===== src/rtl/aes_round_ctrl.sv =====
// Round sequencer for the AES-128 datapath: accepts a block, steps the round
// index while capturing round results on key_valid, then presents the block.
module aes_round_ctrl #(
  parameter int NUM_ROUNDS = 10,
  parameter int CNT_W      = 4,
  parameter int DATA_W     = 128
) (
  input  logic              clk,
  input  logic              rst,
  input  logic              in_valid,
  output logic              in_ready,
  input  logic [DATA_W-1:0] in_data,
  input  logic              mode,
  output logic [DATA_W-1:0] data_in,
  output logic [CNT_W-1:0]  count_out,
  output logic              key_req,
  input  logic              key_valid,
  input  logic [DATA_W-1:0] round_result,
  output logic [DATA_W-1:0] data_to_store,
  output logic              busy,
  output logic              out_valid,
  input  logic              out_ready,
  output logic [DATA_W-1:0] out_data,
  input  logic              abort,
  output logic [1:0]        state_dbg
);

  typedef enum logic [1:0] {
    IDLE  = 2'd0,
    ROUND = 2'd1,
    DONE  = 2'd2
  } state_t;

  state_t              state_q, state_d;
  logic [CNT_W-1:0]    cnt_q, cnt_d;
  logic [DATA_W-1:0]   data_in_q, data_in_d;
  logic [DATA_W-1:0]   store_q, store_d;
  logic                key_req_q, key_req_d;
  logic                out_valid_q, out_valid_d;
  logic                mode_q, mode_d;
  logic [CNT_W-1:0]    term_cnt;

  // Handshakes: a transfer happens on a rising edge where valid && ready are
  // both high; valid never depends on ready, and out_valid/out_data stay
  // stable until the transfer.
  always_ff @(posedge clk or posedge rst) begin
    if (rst) begin
      state_q     <= IDLE;
      cnt_q       <= '0;
      data_in_q   <= '0;
      store_q     <= '0;
      key_req_q   <= 1'b0;
      out_valid_q <= 1'b0;
      mode_q      <= 1'b0;
    end else begin
      state_q     <= state_d;
      cnt_q       <= cnt_d;
      data_in_q   <= data_in_d;
      store_q     <= store_d;
      key_req_q   <= key_req_d;
      out_valid_q <= out_valid_d;
      mode_q      <= mode_d;
    end
  end

  assign term_cnt = mode_q ? '0 : CNT_W'(NUM_ROUNDS);

  always_comb begin
    state_d     = state_q;
    cnt_d       = cnt_q;
    data_in_d   = data_in_q;
    store_d     = store_q;
    key_req_d   = key_req_q;
    out_valid_d = out_valid_q;
    mode_d      = mode_q;
    // abort wins over any capture or handshake in the same cycle
    if (abort) begin
      state_d     = IDLE;
      cnt_d       = '0;
      key_req_d   = 1'b0;
      out_valid_d = 1'b0;
      mode_d      = 1'b0;
    end else begin
      case (state_q)
        IDLE: begin
          if (in_valid) begin
            data_in_d = in_data;
            mode_d    = mode;
            cnt_d     = mode ? CNT_W'(NUM_ROUNDS) : '0;
            key_req_d = 1'b1;
            state_d   = ROUND;
          end
        end
        ROUND: begin
          if (key_valid) begin
            store_d = round_result;
            if (cnt_q == term_cnt) begin
              key_req_d   = 1'b0;
              out_valid_d = 1'b1;
              state_d     = DONE;
            end else if (mode_q) begin
              cnt_d = cnt_q - CNT_W'(1);
            end else begin
              cnt_d = cnt_q + CNT_W'(1);
            end
          end
        end
        DONE: begin
          if (out_ready) begin
            out_valid_d = 1'b0;
            cnt_d       = '0;
            state_d     = IDLE;
          end
        end
        default: begin
          state_d = IDLE;
        end
      endcase
    end
  end

  always_comb begin
    in_ready      = (state_q == IDLE) && !rst && !abort;
    busy          = (state_q != IDLE);
    data_in       = data_in_q;
    count_out     = cnt_q;
    key_req       = key_req_q;
    data_to_store = store_q;
    out_valid     = out_valid_q;
    out_data      = store_q;
    state_dbg     = state_q;
  end

endmodule


===== config.mk =====
export PLATFORM = ihp-sg13g2
export DESIGN_NAME = aes_round_ctrl
export DESIGN_NICKNAME = d
export VERILOG_FILES = /design/src/rtl/aes_round_ctrl.sv
export SDC_FILE = /design/constraint.sdc
export NUM_CORES = 1
export LEC_CHECK = 0
export BUFFER_PORTS_ARGS = -buffer_cell sg13g2_buf_4
export CAP_MARGIN = 0
export CORE_MARGIN = 22
export CORE_UTILIZATION = 45
export CTS_BUF_LIST = sg13g2_buf_4
export CTS_CLUSTER_DIAMETER = 50
export CTS_CLUSTER_SIZE = 5
export DETAILED_ROUTE_END_ITERATION = 6
export HOLD_SLACK_MARGIN = 0.06
export PLACE_DENSITY_LB_ADDON = 0.12
export SLEW_MARGIN = 20
export SYNTH_ARGS = -nofsm -noshare
export SYNTH_HDL_FRONTEND = slang
export SYNTH_SLANG_ARGS = --single-unit

===== constraint.sdc =====
create_clock -name clk -period 6.3 [get_ports clk]
set_input_delay 0.315 -clock clk [delete_from_list [all_inputs] [get_ports clk]]
set_output_delay 0.315 -clock clk [all_outputs]
set_load 0.02 [all_outputs]

==> insert_results.sql, run 1 <==
INSERT INTO impl_metrics (metric_group, metric, value, unit) VALUES
('run_status', 'run_status', 'complete, no violations', ''),
('setup_path', 'crit-reg2reg-capture', 'data_in[35]', ''),
('sta', 'hold_viol_final', '0', ''),
('logic_synthesis', 'syn_inst', '760', ''),
('grt', 'gr-usage-all-layers', '11.4', '%'),
('power_and_ir_drop', 'share_clk_of_total_power', '15.0', '%'),
('worst_hold_path', 'min_to', 'data_to_store[20]', ''),
('sta', 'post-route-period-util', '36.3', '%'),
('power_and_ir_drop', 'p_seq_share', '57.4', '%'),
('cts', 'tritoncts', 'done', ''),
('logic_synthesis', 'synthesized_area_fraction_occupied_by_ao_oa_aoi_and_oai_cells', '1.13', '%'),
('logic_synthesis', 'yosys.area_share.xor_xnor', '0.0727', '%'),
('placement', 'gp_congestion', '0.664', ''),
('floorplanning', 'tap-cell-count', '0', ''),
('setup_path', 'critical_setup_path_class', 'reg -> reg', ''),
('worst_hold_path', 'worstHoldStart', 'round_result[20]', ''),
('floorplanning', 'design.die.area', '64900', 'um^2'),
('setup_path', 'reg2reg_from', 'state_dbg[0]', ''),
('logic_synthesis', 'syn-cell-area', '20000', 'um^2'),
('cts', 'clockRootBuffer', 'sg13g2_buf_4', ''),
('logic_synthesis', 'main_combinational_cell_family_by_area_after_synthesis', 'multiplexers', ''),
('floorplanning', 'die_height', '255', 'um'),
('setup_path', 'crit_buf_inv', '6', ''),
('cells_and_area', 'layout.nets', '1672', ''),
('cells_and_area', 'antenna_cells', '0', ''),
('setup_path', 'required', '6570', 'ps'),
('power_and_ir_drop', 'p_int', '3.87', 'mW'),
('sta', 'worst_slew_margin_rel', '83.4', '%'),
('sta', 'drv_fanout', '0', ''),
('power_and_ir_drop', 'combPwrFrac', '27.5', '%'),
('logic_synthesis', 'synth.ff_latch_count', '265', ''),
('cells_and_area', 'area.growth.synth_to_final', '47.8', '%'),
('setup_path', 'critical_path.endpoint_type', 'register', ''),
('placement', 'dp_hpwl', '50100', 'um'),
('grt', 'grt_max_degree', '9', ''),
('logic_synthesis', 'dominantRegCellSynth', 'sg13g2_dfrbpq_1', ''),
('cts', 'cts.clk_slew.worst_paths', '40', 'ps'),
('floorplanning', 'pin_count', '657', ''),
('setup_path', 'cpLargestDelayFamily', 'buffers and inverters', ''),
('route', 'detailroute.via_count', '7670', ''),
('logic_synthesis', 'ys_top_cells_by_area', 'sg13g2_dfrbpq_1 (65%), sg13g2_mux2_1 (23%), sg13g2_buf_1 (4.8%)', ''),
('cells_and_area', 'drive_above_1_share', '51.3', '%'),
('setup_path', 'critical_path_cell_count', '9', ''),
('setup_path', 'crit_path_max_fanout', '8', ''),
('cts', 'clk-insertion-delay-late', '390', 'ps'),
('sta', 'rsz0062_at_grt', 'no', ''),
('logic_synthesis', 'synth.yosys.warnings', '1', ''),
('route', 'ant_nets', '0', ''),
('power_and_ir_drop', 'switchingPower', '1.21', 'mW'),
('floorplanning', 'rows', '55', ''),
('power_and_ir_drop', 'leakage', '1190', 'nW'),
('power_and_ir_drop', 'vdd.ir_drop.worst', '2210', 'uV'),
('placement', 'io_buffer_count', '656', ''),
('worst_hold_path', 'timing.hold.worst.class', 'in -> reg', ''),
('logic_synthesis', 'unique_cell_type_count_in_the_yosys_netlist', '26', ''),
('cts', 'cts.sink_count', '265', ''),
('cts', 'cts.htree.levels', '3', ''),
('grt', 'globalRoute.totalOverflow', '0', ''),
('sta', 'maxSlewViolCount', '0', ''),
('setup_path', 'timing.reg2reg.worst_path_depth', '9', ''),
('grt', 'grt_first_pass_wirelength', '79800', 'um'),
('flow_run', 'max_cap_viol_count', '0', ''),
('worst_hold_path', 'cells_on_worst_hold_path', '2', ''),
('cells_and_area', 'mostFrequentLayoutCell', 'sg13g2_buf_4', ''),
('power_and_ir_drop', 'power_density', '172', 'nW/um^2'),
('placement', 'numPlacedInstances', '1338', ''),
('route', 'number_of_iterations_in_the_first_detailed_routing_pass', '4', ''),
('floorplanning', 'initial_utilization', '45.7', '%'),
('sta', 'final.setup.tns', '0', 'ps'),
('setup_path', 'crit_path_top_delay_cell', 'sg13g2_nand3b_1', ''),
('cells_and_area', 'final_cells', '1412', '');
## synthesized netlist by cell type (4+ instances only)
cell	count
sg13g2_inv_1	8
sg13g2_buf_1	131
sg13g2_nor3_1	4
sg13g2_buf_8	27
sg13g2_nor2b_1	4
sg13g2_nor2_1	10
sg13g2_a21oi_1	11
sg13g2_a22oi_1	4
sg13g2_mux2_1	258
sg13g2_nand2_1	7
sg13g2_a21o_1	5
sg13g2_dfrbpq_1	265
## repair_timing
| action | in CTS | in global routing |
|---|---|---|
| hold buffers | 0 | 6 |
| resized for setup | 0 | 0 |
| setup endpoints to repair | 0 | 0 |
| setup buffers | 0 | 0 |
| endpoints found under the hold margin | 0 | 6 |
## cell families after synthesis
logic type | Yosys count
mux | 258
buf+inv | 172
simple gates | 42
xor+xnor | 1
flops | 265
compound gates | 22
## routing by layer
metal | vias to the layer above | global-route usage, % | routed length, um
Metal4 | 0 | 0.0673 | 512
Metal5 | - | 0 | 0
Metal2 | 3617 | 26.8 | 29300
Metal3 | 44 | 19.5 | 27700
Metal1 | 4009 | - | -
## worst max-delay path by stage
stage / startpoint / end / slack (ps)
finish: state_dbg[0] / data_in[35] / 4010
global route: state_dbg[0] / data_in[35] / 3790
CTS: state_dbg[0] / data_in[104] / 4000
detailed placement: state_dbg[0] / data_in[104] / 4020
global placement: abort / data_in[36] / 4110
floorplan: rst / count_out[0] / 1300
## power groups by stage
stage / sequential, mW / combinational, mW / clock [mW]
6_report: 2.92 / 1.40 / 0.764
5_1_grt: 2.95 / 1.47 / 0.837
4_1_cts: 2.92 / 1.41 / 0.770
3_5_place_dp: 2.94 / 1.41 / 0
3_3_place_gp: 2.94 / 1.40 / 0
2_1_floorplan: 3.09 / 0.454 / 0
## sequential cells by signal (all words and copies together) (netlist names)
register and flops:
data_in 128, data_to_store 128, count_out 4, state_dbg 2, key_req 1, mode_q 1
out_valid 1
## metrics by stage
step / power [mW] / util [%] / hold WS [ps] / area [um^2] / setup WS [ps]
2_1_floorplan: 3.55 / - / 355 / 20000 / 1300
4_1_cts: 5.10 / 67.3 / 88.4 / 29400 / 4000
6_report: 5.08 / 67.6 / 111 / 29500 / 4010
3_3_place_gp: 4.34 / 65.1 / 311 / 28500 / 4110
5_1_grt: 5.25 / 67.6 / 60.6 / 29500 / 3790
3_5_place_dp: 4.35 / 65.1 / 312 / 28500 / 4020
## cell type report
cell class / count / area (um^2)
Clock buffer: 65 / 943
Sequential cell: 265 / 13000
Multi-Input combinational cell: 323 / 5290
Timing Repair Buffer: 748 / 10200
Inverter: 8 / 43.5
Clock inverter: 3 / 21.8
Fill cell: 1909 / 14200
## worst register-to-register path: stages, from the launching register on
cell,delay (ps)
sg13g2_dfrbpq_1,210
sg13g2_nor2_1,180
sg13g2_nand3b_1,410
sg13g2_buf_1,240
sg13g2_buf_1,170
sg13g2_buf_1,190
sg13g2_buf_1,210
sg13g2_buf_1,220
sg13g2_buf_1,180
sg13g2_mux2_1,160
Note: power is estimated with default switching activity, not from simulation.
==> run 2, diff against run 1 <==
--- a/config.mk
+++ b/config.mk
@@ -5,10 +5,11 @@
 export SDC_FILE = /design/constraint.sdc
 export NUM_CORES = 1
 export LEC_CHECK = 0
+export ABC_AREA = 1
 export BUFFER_PORTS_ARGS = -buffer_cell sg13g2_buf_4
 export CAP_MARGIN = 0
 export CORE_MARGIN = 22
-export CORE_UTILIZATION = 45
+export CORE_UTILIZATION = 43
 export CTS_BUF_LIST = sg13g2_buf_4
 export CTS_CLUSTER_DIAMETER = 50
 export CTS_CLUSTER_SIZE = 5
==> constraint.sdc (replaced) <==
create_clock -name clk -period 1.96 [get_ports clk]
set_input_delay 0.098 -clock clk [delete_from_list [all_inputs] [get_ports clk]]
set_output_delay 0.098 -clock clk [all_outputs]
set_load 0.02 [all_outputs]
==> run 2 against run 1 <==
  * Register-to-register slack worse by 3600 ps
  * Design area rose by 15%
  * Worst setup slack got worse by 3600 ps
==> insert_results.sql, run 2 <==
INSERT INTO impl_metrics (metric_group, metric, value, unit) VALUES
('setup_path', 'timing.critical_path.slowest_cell_delay', '280', 'ps'),
('flow_run', 'max_cap_viol_count', '0', ''),
('route', 'drcViolationCount', '0', ''),
('cts', 'numCtsBuffers', '65', ''),
('route', 'totalWireLength', '65200', 'um'),
('cells_and_area', 'drive_above_1_share', '44.8', '%'),
('sta', 'final.setup.tns', '0', 'ps'),
('logic_synthesis', 'synthTopCellsByCount', 'sg13g2_dfrbpq_1 (265), sg13g2_mux2_1 (256), sg13g2_buf_1 (128)', ''),
('power_and_ir_drop', 'vdd.ir_drop.worst', '9230', 'uV'),
('floorplanning', 'rows', '57', ''),
('placement', 'gp_congestion', '0.678', ''),
('placement', 'dp_hpwl', '50700', 'um'),
('logic_synthesis', 'synthDominantAreaCellType', 'sg13g2_dfrbpq_1', ''),
('grt', 'grt_antenna_before_repair', '0', ''),
('cts', 'max-clock-path-buffers', '3', ''),
('floorplanning', 'dieWidth', '261', 'um'),
('power_and_ir_drop', 'leakage', '1220', 'nW'),
('cts', 'cts.clk_slew.worst_paths', '50', 'ps'),
('worst_hold_path', 'timing.hold.worst.class', 'in -> reg', ''),
('cts', 'clk-insertion-delay-late', '390', 'ps'),
('logic_synthesis', 'postSynthAreaPerCell', '26.8', 'um^2'),
('cells_and_area', 'area.growth.synth_to_final', '68.5', '%'),
('sta', 'drv_fanout', '0', ''),
('logic_synthesis', 'syn_inst', '753', ''),
('cts', 'cts.htree.levels', '3', ''),
('route', 'number_of_iterations_in_the_first_detailed_routing_pass', '4', ''),
('logic_synthesis', 'synth-seq-area-share', '64.4', '%'),
('setup_path', 'required', '2230', 'ps'),
('sta', 'maxSlewViolCount', '0', ''),
('floorplanning', 'core_area', '46600', 'um^2'),
('setup_path', 'setup.worst_path.start_class', 'register', ''),
('cells_and_area', 'mostFrequentLayoutCells', 'sg13g2_buf_4 (726), sg13g2_dlygate4sd3_1 (270), sg13g2_dfrbpq_1 (265)', ''),
('setup_path', 'critical_setup_path_class', 'reg -> reg', ''),
('sta', 'worst_slew_margin_rel', '87.1', '%'),
('logic_synthesis', 'ys_top_cells_by_area', 'sg13g2_dfrbpq_1 (64%), sg13g2_mux2_1 (23%), sg13g2_buf_1 (4.6%)', ''),
('cells_and_area', 'fillerInstances', '1714', ''),
('cells_and_area', 'layout.nets', '1945', ''),
('power_and_ir_drop', 'power_density', '758', 'nW/um^2'),
('floorplanning', 'die_height', '261', 'um'),
('route', 'avgRoutedWirePerCell', '38.6', 'um'),
('sta', 'rsz0062_at_grt', 'no', ''),
('placement', 'numPlacedInstances', '1345', ''),
('cts', 'cts.repair.resized', '0', ''),
('placement', 'io_buffer_count', '656', ''),
('grt', 'grt_max_degree', '9', ''),
('route', 'drt_iter0_drc', '401', ''),
('sta', 'timing_worst_slew_pin_value', '323', 'ps'),
('setup_path', 'crit_path_cell_trace', 'nor2_2 > inv_1 > nor2b_2 > nand2_1 > buf_2 > buf_1 > mux2_1', ''),
('cells_and_area', 'final_cells', '1689', ''),
('logic_synthesis', 'synth_most_common_cell', 'sg13g2_dfrbpq_1', ''),
('setup_path', 'crit_path_top_delay_cell', 'sg13g2_nand2_1', ''),
('floorplanning', 'design.die.area', '67900', 'um^2'),
('route', 'detailroute.via_count', '9046', ''),
('logic_synthesis', 'synth.yosys.warnings', '1', ''),
('sta', 'final-setup-viol-count', '0', ''),
('cells_and_area', 'mostFrequentLayoutCell', 'sg13g2_buf_4', ''),
('grt', 'grt_first_pass_wirelength', '92100', 'um'),
('grt', 'grt_pass1_vias', '10400', ''),
('sta', 'post-route-period-util', '76.5', '%'),
('setup_path', 'critical_path.endpoint_type', 'register', ''),
('floorplanning', 'pin_count', '657', ''),
('cts', 'cts.sink_count', '265', ''),
('cts', 'tritoncts', 'done', ''),
('grt', 'gr-usage-all-layers', '12.4', '%'),
('logic_synthesis', 'syn_nets', '1016', ''),
('logic_synthesis', 'unique_cell_type_count_in_the_yosys_netlist', '25', ''),
('sta', 'final_period_minus_worst_setup_slack', '1500', 'ps'),
('floorplanning', 'tap-cell-count', '0', ''),
('logic_synthesis', 'yosysTopAreaCellShare', '64.4', '%'),
('logic_synthesis', 'synth.ff_latch_count', '265', ''),
('run_status', 'run_status', 'complete, no violations', ''),
('sta', 'final.setup_skew', '17.7', 'ps'),
('cts', 'clockRootBuffer', 'sg13g2_buf_4', ''),
('route', 'ant_nets', '0', ''),
('grt', 'globalRoute.totalOverflow', '0', ''),
('logic_synthesis', 'dominantRegCellSynth', 'sg13g2_dfrbpq_1', ''),
('route', 'route.detailed.vias_per_inst', '5.36', ''),
('sta', 'fmaxAchievable', '667', 'MHz'),
('logic_synthesis', 'syn-cell-area', '20200', 'um^2'),
('setup_path', 'cp_data_arrival_time', '1770', 'ps'),
('cells_and_area', 'antenna_cells', '0', ''),
('floorplanning', 'initial_utilization', '43.2', '%'),
('setup_path', 'crit_path_max_fanout', '8', ''),
('sta', 'hold_viol_final', '0', '');
-- run 2: through the flow --
step                total power, mW  utilization, %  area, um^2  hold WS (ps)  worst slack [ps]
floorplan                      17.1               -       20200           218               492
global placement               22.6            61.2       28600           285               524
detailed placement             22.7            61.2       28600           287               503
CTS                            25.7            72.9       34000           126               486
global route                   26.7            72.9       34000           126               375
finish                         25.8            72.9       34000           139               460
-- run 2: per-layer routing --
layer	global-route usage, %	vias up	routed length, um
Metal3	21.2	77	31600
Metal4	0.0574	0	664
Metal5	0	-	0
Metal1	-	4533	-
Metal2	29.1	4436	32900
-- run 2: what timing repair did --
item,in CTS,in global routing
hold buffers,270,0
setup buffers,0,0
hold endpoints to repair,264,0
-- run 2: cell type report --
class / count / area [um^2] / area share (%)
sequential: 265 / 13000 / 38.2
multi-input combinational: 321 / 5240 / 15.4
inverter: 8 / 54.4 / 0.160
clock inverter: 9 / 63.5 / 0.187
timing repair buffer: 1021 / 14700 / 43.3
clock buffer: 65 / 943 / 2.78
-- run 2: kinds of logic after synthesis --
logic type | count (synthesis) | share of synthesized area [%]
compound gates | 9 | 0.405
xor+xnor | 5 | 0.360
buf+inv | 167 | 9.65
flops | 265 | 64.4
mux | 256 | 23.0
simple gates | 51 | 2.18
-- run 2: worst paths after layout --
| check | start | to | slack (ps) | cells past startpoint |
|---|---|---|---|---|
| setup / recovery | state_dbg[1] | data_in[63] | 460 | 7 |
| hold / removal | in_valid | count_out[0] | 140 | 5 |
| setup reg to reg | state_dbg[1] | data_in[63] | 460 | 7 |
| hold reg to reg | out_valid | out_valid | 290 | 2 |
| max in group asynchronous | rst | data_in[58] | 930 | 6 |
| min in group asynchronous | rst | out_valid | 320 | 3 |
-- run 2: power by group --
part | total (mW) | internal, mW | switching, mW
Clock | 2.55 | 1.23 | 1.32
Sequential | 12.5 | 11.0 | 1.54
Combinational | 10.7 | 5.89 | 4.81
-- run 2: worst max-delay path: cells and delay by family, from the launching register on --
| family | cells | cell delay (ps) |
|---|---|---|
| buf+inv | 3 | 490 |
| simple gates | 3 | 440 |
| flops | 1 | 250 |
| mux | 1 | 200 |
